### config.mk
export PLATFORM = asap7
export DESIGN_NAME = corefifo_gray_bin_pipe
export DESIGN_NICKNAME = d
export VERILOG_FILES = /design/src/rtl/corefifo_conv_pkg.sv /design/src/rtl/corefifo_conv_stage.sv /design/src/rtl/corefifo_gray_bin_pipe.sv
export SDC_FILE = /design/constraint.sdc
export NUM_CORES = 1
export LEC_CHECK = 0
export ABC_CLOCK_PERIOD_IN_PS = 230
export BUFFER_PORTS_ARGS = -buffer_cell BUFx4_ASAP7_75t_R
export CAP_MARGIN = 5
export CORE_MARGIN = 1
export CORE_UTILIZATION = 30
export CORNER = WC
export DETAILED_ROUTE_END_ITERATION = 7
export REMOVE_ABC_BUFFERS = 1
export SLEW_MARGIN = 5
export SYNTH_ARGS = -nofsm -noshare
export SYNTH_HDL_FRONTEND = slang
export SYNTH_SLANG_ARGS = --single-unit
export TNS_END_PERCENT = 20
### constraint.sdc
# times in ps, capacitances in fF
create_clock -name clk -period 230 [get_ports clk]
set_input_delay 46 -clock clk [delete_from_list [all_inputs] [get_ports clk]]
set_output_delay 46 -clock clk [all_outputs]
set_load 2 [all_outputs]
### src/rtl/corefifo_conv_pkg.sv
// corefifo_conv_pkg: shared constants and conversion helpers for the COREFIFO Gray/binary pointer pipeline.
//   MODE_G2B / MODE_B2G : conversion direction selectors
//   word_t              : widest lane the helpers handle (MAXW bits, lanes are zero-extended)
//   ceil_div            : segment size per stage
//   gray2bin_seg        : resolve one bit range of a partially converted Gray word
//   bin2gray            : full binary-to-Gray conversion
//   popcount_gt1        : true when more than one bit is set
package corefifo_conv_pkg;
  localparam int MODE_G2B = 0;
  localparam int MODE_B2G = 1;
  localparam int MAXW = 64;
  typedef logic [MAXW-1:0] word_t;
  function automatic int ceil_div(input int a, input int b);
    return (a + b - 1) / b;
  endfunction
  // Bits above hi are already binary, bits at/below lo are still Gray; the MSB
  // of the lane (w-1) is identical in both codes and is never touched.
  function automatic word_t gray2bin_seg(input word_t g, input int w, input int hi, input int lo);
    word_t b;
    b = g;
    for (int i = MAXW - 2; i >= 0; i--)
      if (i <= hi && i >= lo && i < w - 1) b[i] = b[i + 1] ^ g[i];
    return b;
  endfunction
  function automatic word_t bin2gray(input word_t b);
    return b ^ (b >> 1);
  endfunction
  // Clearing the lowest set bit leaves something only if two or more were set.
  function automatic logic popcount_gt1(input word_t v);
    return (v & (v - word_t'(1))) != '0;
  endfunction
endpackage

### src/rtl/corefifo_conv_stage.sv
// corefifo_conv_stage: one valid/ready pipeline register converting bit range HI..LO of every lane.
//   clk, reset_n  : clock, async active-low reset (clears the valid bit only)
//   valid_i       : upstream word valid
//   load_o        : this stage captures at the next edge (empty or downstream loads)
//   next_load_i   : downstream stage loads (out_ready for the last stage)
//   data_i/data_o : CHANNELS lanes of W bits, partially converted on entry, further converted on exit
//   B2G           : apply full binary-to-Gray instead of the Gray segment (first stage of MODE=1)
//   HI < LO       : pure delay stage
module corefifo_conv_stage
  import corefifo_conv_pkg::*;
#(
  parameter int W        = 4,
  parameter int CHANNELS = 1,
  parameter int HI       = 3,
  parameter int LO       = 0,
  parameter bit B2G      = 1'b0
) (
  input  logic                  clk,
  input  logic                  reset_n,
  input  logic                  valid_i,
  output logic                  load_o,
  input  logic                  next_load_i,
  input  logic [CHANNELS*W-1:0] data_i,
  output logic                  valid_o,
  output logic [CHANNELS*W-1:0] data_o
);
  logic                  valid_q;
  logic [CHANNELS*W-1:0] data_q, data_d;
  assign load_o  = ~valid_q | next_load_i;
  assign valid_o = valid_q;
  assign data_o  = data_q;
  always_comb begin
    data_d = data_i;
    for (int c = 0; c < CHANNELS; c++)
      data_d[c*W +: W] = W'(B2G ? bin2gray(word_t'(data_i[c*W +: W]))
                                : gray2bin_seg(word_t'(data_i[c*W +: W]), W, HI, LO));
  end
  always_ff @(posedge clk or negedge reset_n)
    if (!reset_n) valid_q <= 1'b0;
    else if (load_o) valid_q <= valid_i;
  always_ff @(posedge clk)
    if (load_o && valid_i) data_q <= data_d;
endmodule

### src/rtl/corefifo_gray_bin_pipe.sv
// corefifo_gray_bin_pipe: pipelined multi-channel Gray<->binary pointer converter with valid/ready stalls.
//   clk, reset_n         : clock, async active-low reset
//   in_valid/in_ready    : input handshake, in_ready is combinational from out_ready
//   in_data              : CHANNELS lanes of ADDRWIDTH+1 bits, lane c at [c*W +: W]
//   out_valid/out_ready  : output handshake
//   out_data             : converted lanes, latency STAGES
//   err_clr, gray_err    : only with COREFIFO_GRAY_CHECK_EN; sticky per-lane flag for
//                          accepted Gray samples differing from the previous one in >1 bit
module corefifo_gray_bin_pipe
  import corefifo_conv_pkg::*;
#(
  parameter int ADDRWIDTH = 3,
  parameter int CHANNELS  = 1,
  parameter int STAGES    = 2,
  parameter int MODE      = 0
) (
  input  logic                                clk,
  input  logic                                reset_n,
  input  logic                                in_valid,
  output logic                                in_ready,
  input  logic [CHANNELS*(ADDRWIDTH+1)-1:0]   in_data,
  output logic                                out_valid,
  input  logic                                out_ready,
  output logic [CHANNELS*(ADDRWIDTH+1)-1:0]   out_data
`ifdef COREFIFO_GRAY_CHECK_EN
  ,
  input  logic                                err_clr,
  output logic [CHANNELS-1:0]                 gray_err
`endif
);
  localparam int W  = ADDRWIDTH + 1;
  localparam int DW = CHANNELS * W;
  localparam int S  = ceil_div(W, STAGES);
  logic [STAGES:0]         vld, ld;
  logic [STAGES:0][DW-1:0] dat;
  assign vld[0]     = in_valid;
  assign dat[0]     = in_data;
  assign ld[STAGES] = out_ready;
  assign in_ready   = ld[0];
  assign out_valid  = vld[STAGES];
  assign out_data   = dat[STAGES];
  // Stage k resolves the k-th S-bit slice from the MSB side; stages past the
  // last slice (and all but the first in MODE=1) only delay.
  for (genvar k = 0; k < STAGES; k++) begin : g_stage
    localparam int HI = (MODE == MODE_G2B) ? W - 1 - k * S : -1;
    localparam int LO = (W - (k + 1) * S > 0) ? W - (k + 1) * S : 0;
    corefifo_conv_stage #(
      .W(W), .CHANNELS(CHANNELS), .HI(HI), .LO(LO), .B2G(MODE == MODE_B2G && k == 0)
    ) u_stage (
      .clk(clk), .reset_n(reset_n),
      .valid_i(vld[k]), .load_o(ld[k]), .next_load_i(ld[k+1]),
      .data_i(dat[k]), .valid_o(vld[k+1]), .data_o(dat[k+1])
    );
  end
`ifdef COREFIFO_GRAY_CHECK_EN
  logic [DW-1:0]       hist_q;
  logic                hist_vld_q;
  logic [CHANNELS-1:0] gray_err_q, gray_err_d;
  logic                xfer;
  assign xfer     = in_valid & in_ready;
  assign gray_err = gray_err_q;
  // A new violation overrides a simultaneous clear.
  always_comb begin
    gray_err_d = gray_err_q & ~{CHANNELS{err_clr}};
    for (int c = 0; c < CHANNELS; c++)
      if (MODE == MODE_G2B && xfer && hist_vld_q &&
          popcount_gt1(word_t'(in_data[c*W +: W] ^ hist_q[c*W +: W]))) gray_err_d[c] = 1'b1;
  end
  always_ff @(posedge clk or negedge reset_n)
    if (!reset_n) begin
      gray_err_q <= '0;
      hist_vld_q <= 1'b0;
    end else begin
      gray_err_q <= gray_err_d;
      if (xfer) hist_vld_q <= 1'b1;
    end
  always_ff @(posedge clk)
    if (xfer) hist_q <= in_data;
`endif
endmodule

==> results of run 1 <==
-- worst register-to-register path, stage delays in order (launching register included) --
cell	delay (ps)
DFFASRHQNx1_ASAP7_75t_R	97
BUFx2_ASAP7_75t_R	45
OA31x2_ASAP7_75t_R	58
NAND2x1_ASAP7_75t_R	30
OA21x2_ASAP7_75t_R	34
-- state kept, by name, summed over array words and instances (netlist names) --
signal and cells:
g_stage.u_stage.valid_o 2, g_stage.u_stage.data_o 8
-- synthesized netlist by cell type --
cell type / instances / area (µm²)
NOR2x1_ASAP7_75t_R: 5 / 0.4374
INVx1_ASAP7_75t_R: 7 / 0.3062
NAND2x1_ASAP7_75t_R: 2 / 0.1750
TIEHIx1_ASAP7_75t_R: 1 / 0.04374
XNOR2x2_ASAP7_75t_R: 3 / 0.4811
DFFASRHQNx1_ASAP7_75t_R: 2 / 0.7582
AO21x2_ASAP7_75t_R: 3 / 0.3062
AOI21x1_ASAP7_75t_R: 3 / 0.3499
BUFx6f_ASAP7_75t_R: 1 / 0.1458
BUFx2_ASAP7_75t_R: 4 / 0.2916
OA21x2_ASAP7_75t_R: 5 / 0.5103
DFFHQNx1_ASAP7_75t_R: 8 / 2.333
OR3x1_ASAP7_75t_R: 2 / 0.1750
BUFx3_ASAP7_75t_R: 1 / 0.08748
OAI21x1_ASAP7_75t_R: 1 / 0.1166
OA31x2_ASAP7_75t_R: 1 / 0.2187
-- what timing repair did --
| action | in CTS | in global routing |
|---|---|---|
| hold buffers | 2 | 0 |
| setup buffers | 3 | 0 |
| endpoints found under the setup margin | 15 | 15 |
| resized for setup | 12 | 4 |
| pin swaps | 1 | 1 |
| endpoints found under the hold margin | 2 | 0 |
-- per-layer routing --
layer	routed length, µm	global-route usage	part of all wire
M2	36	0.05754	0.39
M3	38	0.05055	0.41
M4	11	0.02721	0.12
M5	6	0.02289	0.065
M6	0	0	0
M7	0	0	0
-- area by class of cell --
class	instances	area [µm²]	area share
sequential	10	3.091	0.3072
multi-input combinational	25	2.829	0.2812
timing repair buffer	23	2.333	0.2319
tap	34	0.9914	0.09855
clock buffer	4	0.3937	0.03913
inverter	7	0.3353	0.03333
tie	2	0.08748	0.008696
-- where the power goes --
part / switching, mW / internal (mW)
Sequential: 0.00472 / 0.0517
Combinational: 0.0190 / 0.0309
Clock: 0.0133 / 0.0217
Total: 0.0371 / 0.104
-- metrics by stage --
| step | hold slack (ps) | total power, mW | cells | cell area (µm²) | setup TNS, ps |
|---|---|---|---|---|---|
| 2_1_floorplan | 17.75 | 0.08393 | 44 | 6.255 | -303.3 |
| 3_3_place_gp | 45.36 | 0.1010 | 96 | 8.938 | -276.6 |
| 3_5_place_dp | 44.96 | 0.1010 | 96 | 8.938 | -296.9 |
| 4_1_cts | 7.522 | 0.1399 | 105 | 9.958 | -449.8 |
| 5_1_grt | 4.424 | 0.1471 | 105 | 10.06 | -597.1 |
| 6_report | 9.065 | 0.1415 | 105 | 10.06 | -459.7 |
-- cell families after synthesis --
kind of cell | synth area share
simple gates | 0.1169
compound gates | 0.2229
other cells | 0.006494
xor+xnor | 0.07143
flops | 0.4589
buf+inv | 0.1234
-- how the worst max path moves through the flow --
stage | start | to | slack [ps] | cells past startpoint
after floorplan | g_stage[0].u_stage.valid_o | g_stage[0].u_stage.data_o[2] | -43 | 3
final | g_stage[1].u_stage.valid_o | in_ready | -60 | 2
after global routing | g_stage[0].u_stage.valid_o | in_ready | -71 | 2
after CTS | g_stage[0].u_stage.valid_o | in_ready | -60 | 2
after detailed placement | g_stage[0].u_stage.valid_o | g_stage[1].u_stage.data_o[2] | -42 | 3
after global placement | g_stage[1].u_stage.valid_o | g_stage[0].u_stage.data_o[2] | -40 | 3
==> results.yml, run 1 <==
status:
  result_of_the_run: "complete, but fails checks"
  failed_checks: "negative setup slack"
min_path:
  whs_path_depth: 2
  worstHoldEndpoint: "g_stage[1].u_stage.valid_o"
  hp-class: "primary input to flop"
  hold_path_startpoint: "out_ready"
final_layout:
  final_common_cell: "BUFx2_ASAP7_75t_R"
  layout.nets: 80
  most-common-layout-cells: "12 x BUFx2_ASAP7_75t_R, 8 x DFFHQNx1_ASAP7_75t_R, 7 x BUFx4_ASAP7_75t_R"
  layout-area-overhead-vs-synth_pct: 49.35
  post_route_cells_drive_above_1_share: 0.5915
  antenna_cells: 0
  final_core_occ: 0.4665
  fillers: 109
synthesis:
  yosysWarningCount: 1
  synth.yosys.seq_area_share: 0.4589
  ys_types: 16
  synth_area_per_cell_um2: 0.1375
  synth.ff_latch_count: 10
  syn_inst: 49
  post_synthesis_instance_area_um2: 6.736
critical_path:
  setup.worst_path.end_class: "output pin"
  buffering_stage_count_on_the_worst_path_with_inverters_included: 1
  critical_path.top_delay_family: "flip-flops"
  timing.rr.start: "g_stage[0].u_stage.valid_o"
  crit_chain: "OR3x1 -> BUFx6f"
  setup.worst_path.class: "flop to output pin"
  worst-endpoint-arrival_ps: 244
  reg2reg_depth: 4
  worstPathRequired_ps: 184
  critPathLaunchType: "flop"
  crit_path_max_delay_cell_type: "DFFASRHQNx1_ASAP7_75t_R"
  r2r_end: "g_stage[0].u_stage.data_o[2]"
  worstPathMaxFanout: 2
  regToRegSetupSlack_ps: -48
  critPathMaxStageDelay_ps: 96
placed_design:
  place_congestion: 0.4609
  dp_slack_ps: -42.42
  total_half_perimeter_wirelength_after_legalization_and_detailed_placement_um: 75.60
  buffer_ports.inserted: 13
pwr:
  ir_worst_vdd_mv: 6.882
  power-per-cell-area_mw_per_mm2: 14060
  static_leak_nw: 109.0
sta:
  setup_violations: 15
  fmaxAchievable_ghz: 3.451
  finalHoldViolCount: 0
  final_max_slew_viol_count: 0
  maxSlewHeadroom: 0.7836
  pin_slew_with_the_least_headroom_to_its_limit_ps: 69.26
  grt_setup_unrepaired: "true"
  final_period_demand_of_the_worst_path_ps: 289.7
  layout_setup_ws_ps: -59.75
  worst_clock_skew_ps: 3.876
  timing.final.crit_share: 1.260
run:
  drv.max_cap_violation_count: 0
route:
  viasPerCell: 3.990
  firstDrtPassIters: 2
  detail_route.iter0.violations: 8
  postRouteAntennaNets: 0
  via_count: 419
  drc_errors: 0
  final_wirelength_um: 93
  post_drt_wl_per_cell_um: 0.8857
clocking:
  clkLatencyLatePin_ps: 57
  clockRootBuffer: "BUFx2_ASAP7_75t_R"
  clk_pin_slew_ps: 30
  clock_tree.buffer_depth: 2
  cts_buffers: 3
  cts_tree: "built"
  cts-htree-levels: 1
  clkSinkCount: 10
floorplanning:
  coreArea_um2: 21.56
  i_o_pins: 14
  die_w_um: 6.738
  floorplan.initialDensity: 0.3124
  die_area_um2: 45.40
  rows: 17
  die_height_um: 6.738
grt:
  globalRoute.totalOverflow: 0
  grt_pass1_wl_um: 167
  vias_in_the_first_global_route: 424
  global_route.usage.total: 0.03136
  grt_max_degree: 9
No activity file was read; power rests on OpenSTA's default activity.
==> run 2, diff against run 1 <==
CORE_UTILIZATION = 40   (was 30)
MAX_ROUTING_LAYER = M5   (was not set)
PLACE_DENSITY = 0.67   (was not set)
SLEW_MARGIN = 25   (was 5)
==> run 2 against run 1 <==
Effect of this change:
- the flow still finishes with violations (negative setup slack)
- combinational power is 4.4% higher
- routed wire length rose by 16%
- register-to-register slack worse by 2 ps
- core utilization grew 20 points
- setup slack got worse by 6.4 ps
- via count grew 15%
- sequential share of layout area decreased by 0.35 points
- critical endpoint unchanged
==> results.yml, run 2 (same netlist as run 1, synthesis figures left out) <==
pwr:
  p_sw_mw: 0.03794
  p_seq_frac: 0.416
  ir_worst_vdd_mv: 3.489
  static_leak_nw: 113.9
  power-per-cell-area_mw_per_mm2: 13320
  power.internal_mw: 0.09749
  power_switching_share: 0.2799
  clockPowerShare: 0.199
  fin_total_pwr_mw: 0.1355
  logic_pwr_share: 0.385
final_layout:
  layout.nets: 84
  largest_reg_flops: 8
  final_core_occ: 0.6648
  post_route_cells_drive_above_1_share: 0.6267
  most-common-layout-cells: "16 x BUFx2_ASAP7_75t_R, 8 x DFFHQNx1_ASAP7_75t_R, 7 x BUFx4_ASAP7_75t_R"
  fillers: 66
  layout-area-overhead-vs-synth_pct: 51.08
  final_cells: 103
  antenna_cells: 0
  stdcell_area_um2: 10.18
  final_common_cell: "BUFx2_ASAP7_75t_R"
clocking:
  clockRootBuffer: "BUFx2_ASAP7_75t_R"
  cts_buffers: 3
  cts-htree-levels: 1
  clkLatencyLatePin_ps: 58
  cts_tree: "built"
  clkSinkCount: 10
  clock_tree.buffer_depth: 2
  clk_pin_slew_ps: 32
sta:
  fmaxAchievable_ghz: 3.377
  finalHoldViolCount: 0
  layout_setup_ws_ps: -66.13
  worst_clock_skew_ps: 5.566
  final_period_demand_of_the_worst_path_ps: 296.1
  timing.final.crit_share: 1.288
  grt_setup_unrepaired: "true"
  final_max_slew_viol_count: 0
  pin_slew_with_the_least_headroom_to_its_limit_ps: 63.73
  setup_tns_ps: -541.6
  maxSlewHeadroom: 0.8008
  finalHoldWorstSlack_ps: 23.62
  setup_violations: 16
route:
  final_wirelength_um: 108
  drc_errors: 0
  via_count: 480
  viasPerCell: 4.660
  detail_route.iter0.violations: 0
  firstDrtPassIters: 1
  postRouteAntennaNets: 0
  post_drt_wl_per_cell_um: 1.049
critical_path:
  worstPathRequired_ps: 184
  setup.worst_path.start: "g_stage[1].u_stage.valid_o"
  setup.worst_path.end_class: "output pin"
  timing.rr.start: "g_stage[1].u_stage.valid_o"
  crit_path_max_delay_cell_type: "DFFASRHQNx1_ASAP7_75t_R"
  critPathLaunchType: "flop"
  worstPathMaxFanout: 2
  regToRegSetupSlack_ps: -50
  crit_chain: "OR3x1 -> BUFx4f"
  r2r_end: "g_stage[0].u_stage.data_o[2]"
  critPathMaxStageDelay_ps: 100
  worst-endpoint-arrival_ps: 250
  setup.worst_path.class: "flop to output pin"
  reg2reg_depth: 4
status:
  failed_checks: "negative setup slack"
  result_of_the_run: "complete, but fails checks"
floorplanning:
  rows: 14
  i_o_pins: 14
  coreArea_um2: 15.31
  die_height_um: 6.103
  floorplan.initialDensity: 0.4400
  die_area_um2: 37.25
  die_w_um: 6.103
min_path:
  worstHoldEndpoint: "g_stage[0].u_stage.valid_o"
  hold_path_startpoint: "in_valid"
  hp-class: "primary input to flop"
  whs_path_depth: 3
grt:
  globalRoute.totalOverflow: 0
  grt_max_degree: 9
  vias_in_the_first_global_route: 510
  grt_pass1_wl_um: 192
  global_route.usage.total: 0.05636
placed_design:
  dp_slack_ps: -41.58
  placed_cells_incl_taps: 92
  place_congestion: 0.5015
  total_half_perimeter_wirelength_after_legalization_and_detailed_placement_um: 80.70
  buffer_ports.inserted: 13
  dpl_cell_area_um2: 8.908
run:
  drv.max_cap_violation_count: 0
## run 2: worst max path at each step
stage	to	slack (ps)	depth (start not counted)
after floorplan	g_stage[0].u_stage.data_o[2]	-43	3
after global placement	g_stage[0].u_stage.data_o[2]	-38	3
after detailed placement	g_stage[1].u_stage.data_o[2]	-42	3
after CTS	in_ready	-61	2
after global routing	in_ready	-74	2
final	in_ready	-66	2
## run 2: repair_timing
item,in CTS,in global routing
hold buffers,2,0
setup buffers,4,1
endpoints found under the setup margin,15,16
gates resized for setup,14,3
hold endpoints to repair,2,0
pin swaps,2,5
## run 2: worst max-delay path, delay by kind of cell, from the launching register on
kind / cells / cell delay, ps
flops: 1 / 100
buf+inv: 1 / 34
simple gates: 1 / 58
## run 2: cell type report
cell class	instances	area [µm²]	share of cell area
Tie cell	2	0.08748	0.008596
Multi-Input combinational cell	25	2.887	0.2837
Clock buffer	4	0.2916	0.02865
Timing Repair Buffer	27	2.668	0.2622
Tap cell	28	0.8165	0.08023
Sequential cell	10	3.091	0.3037
Inverter	7	0.3353	0.03295
## run 2: metal layers
metal  global-route usage  up-vias  wire [µm]
M1                      -      198          -
M2                0.08271      251         41
M3                0.07644       21         48
M4                0.01653       10          9
M5                0.04005        0          8
M6                      -        0          0
M7                      -        -          0
## run 2: power by group through the flow
| stage | clock network (mW) | logic [mW] | registers, mW |
|---|---|---|---|
| 4_1_cts | 0.0273 | 0.0503 | 0.0563 |
| 2_1_floorplan | 0 | 0.0261 | 0.0579 |
| 5_1_grt | 0.0291 | 0.0546 | 0.0569 |
| 6_report | 0.0270 | 0.0522 | 0.0564 |
| 3_3_place_gp | 0 | 0.0434 | 0.0581 |
| 3_5_place_dp | 0 | 0.0435 | 0.0582 |
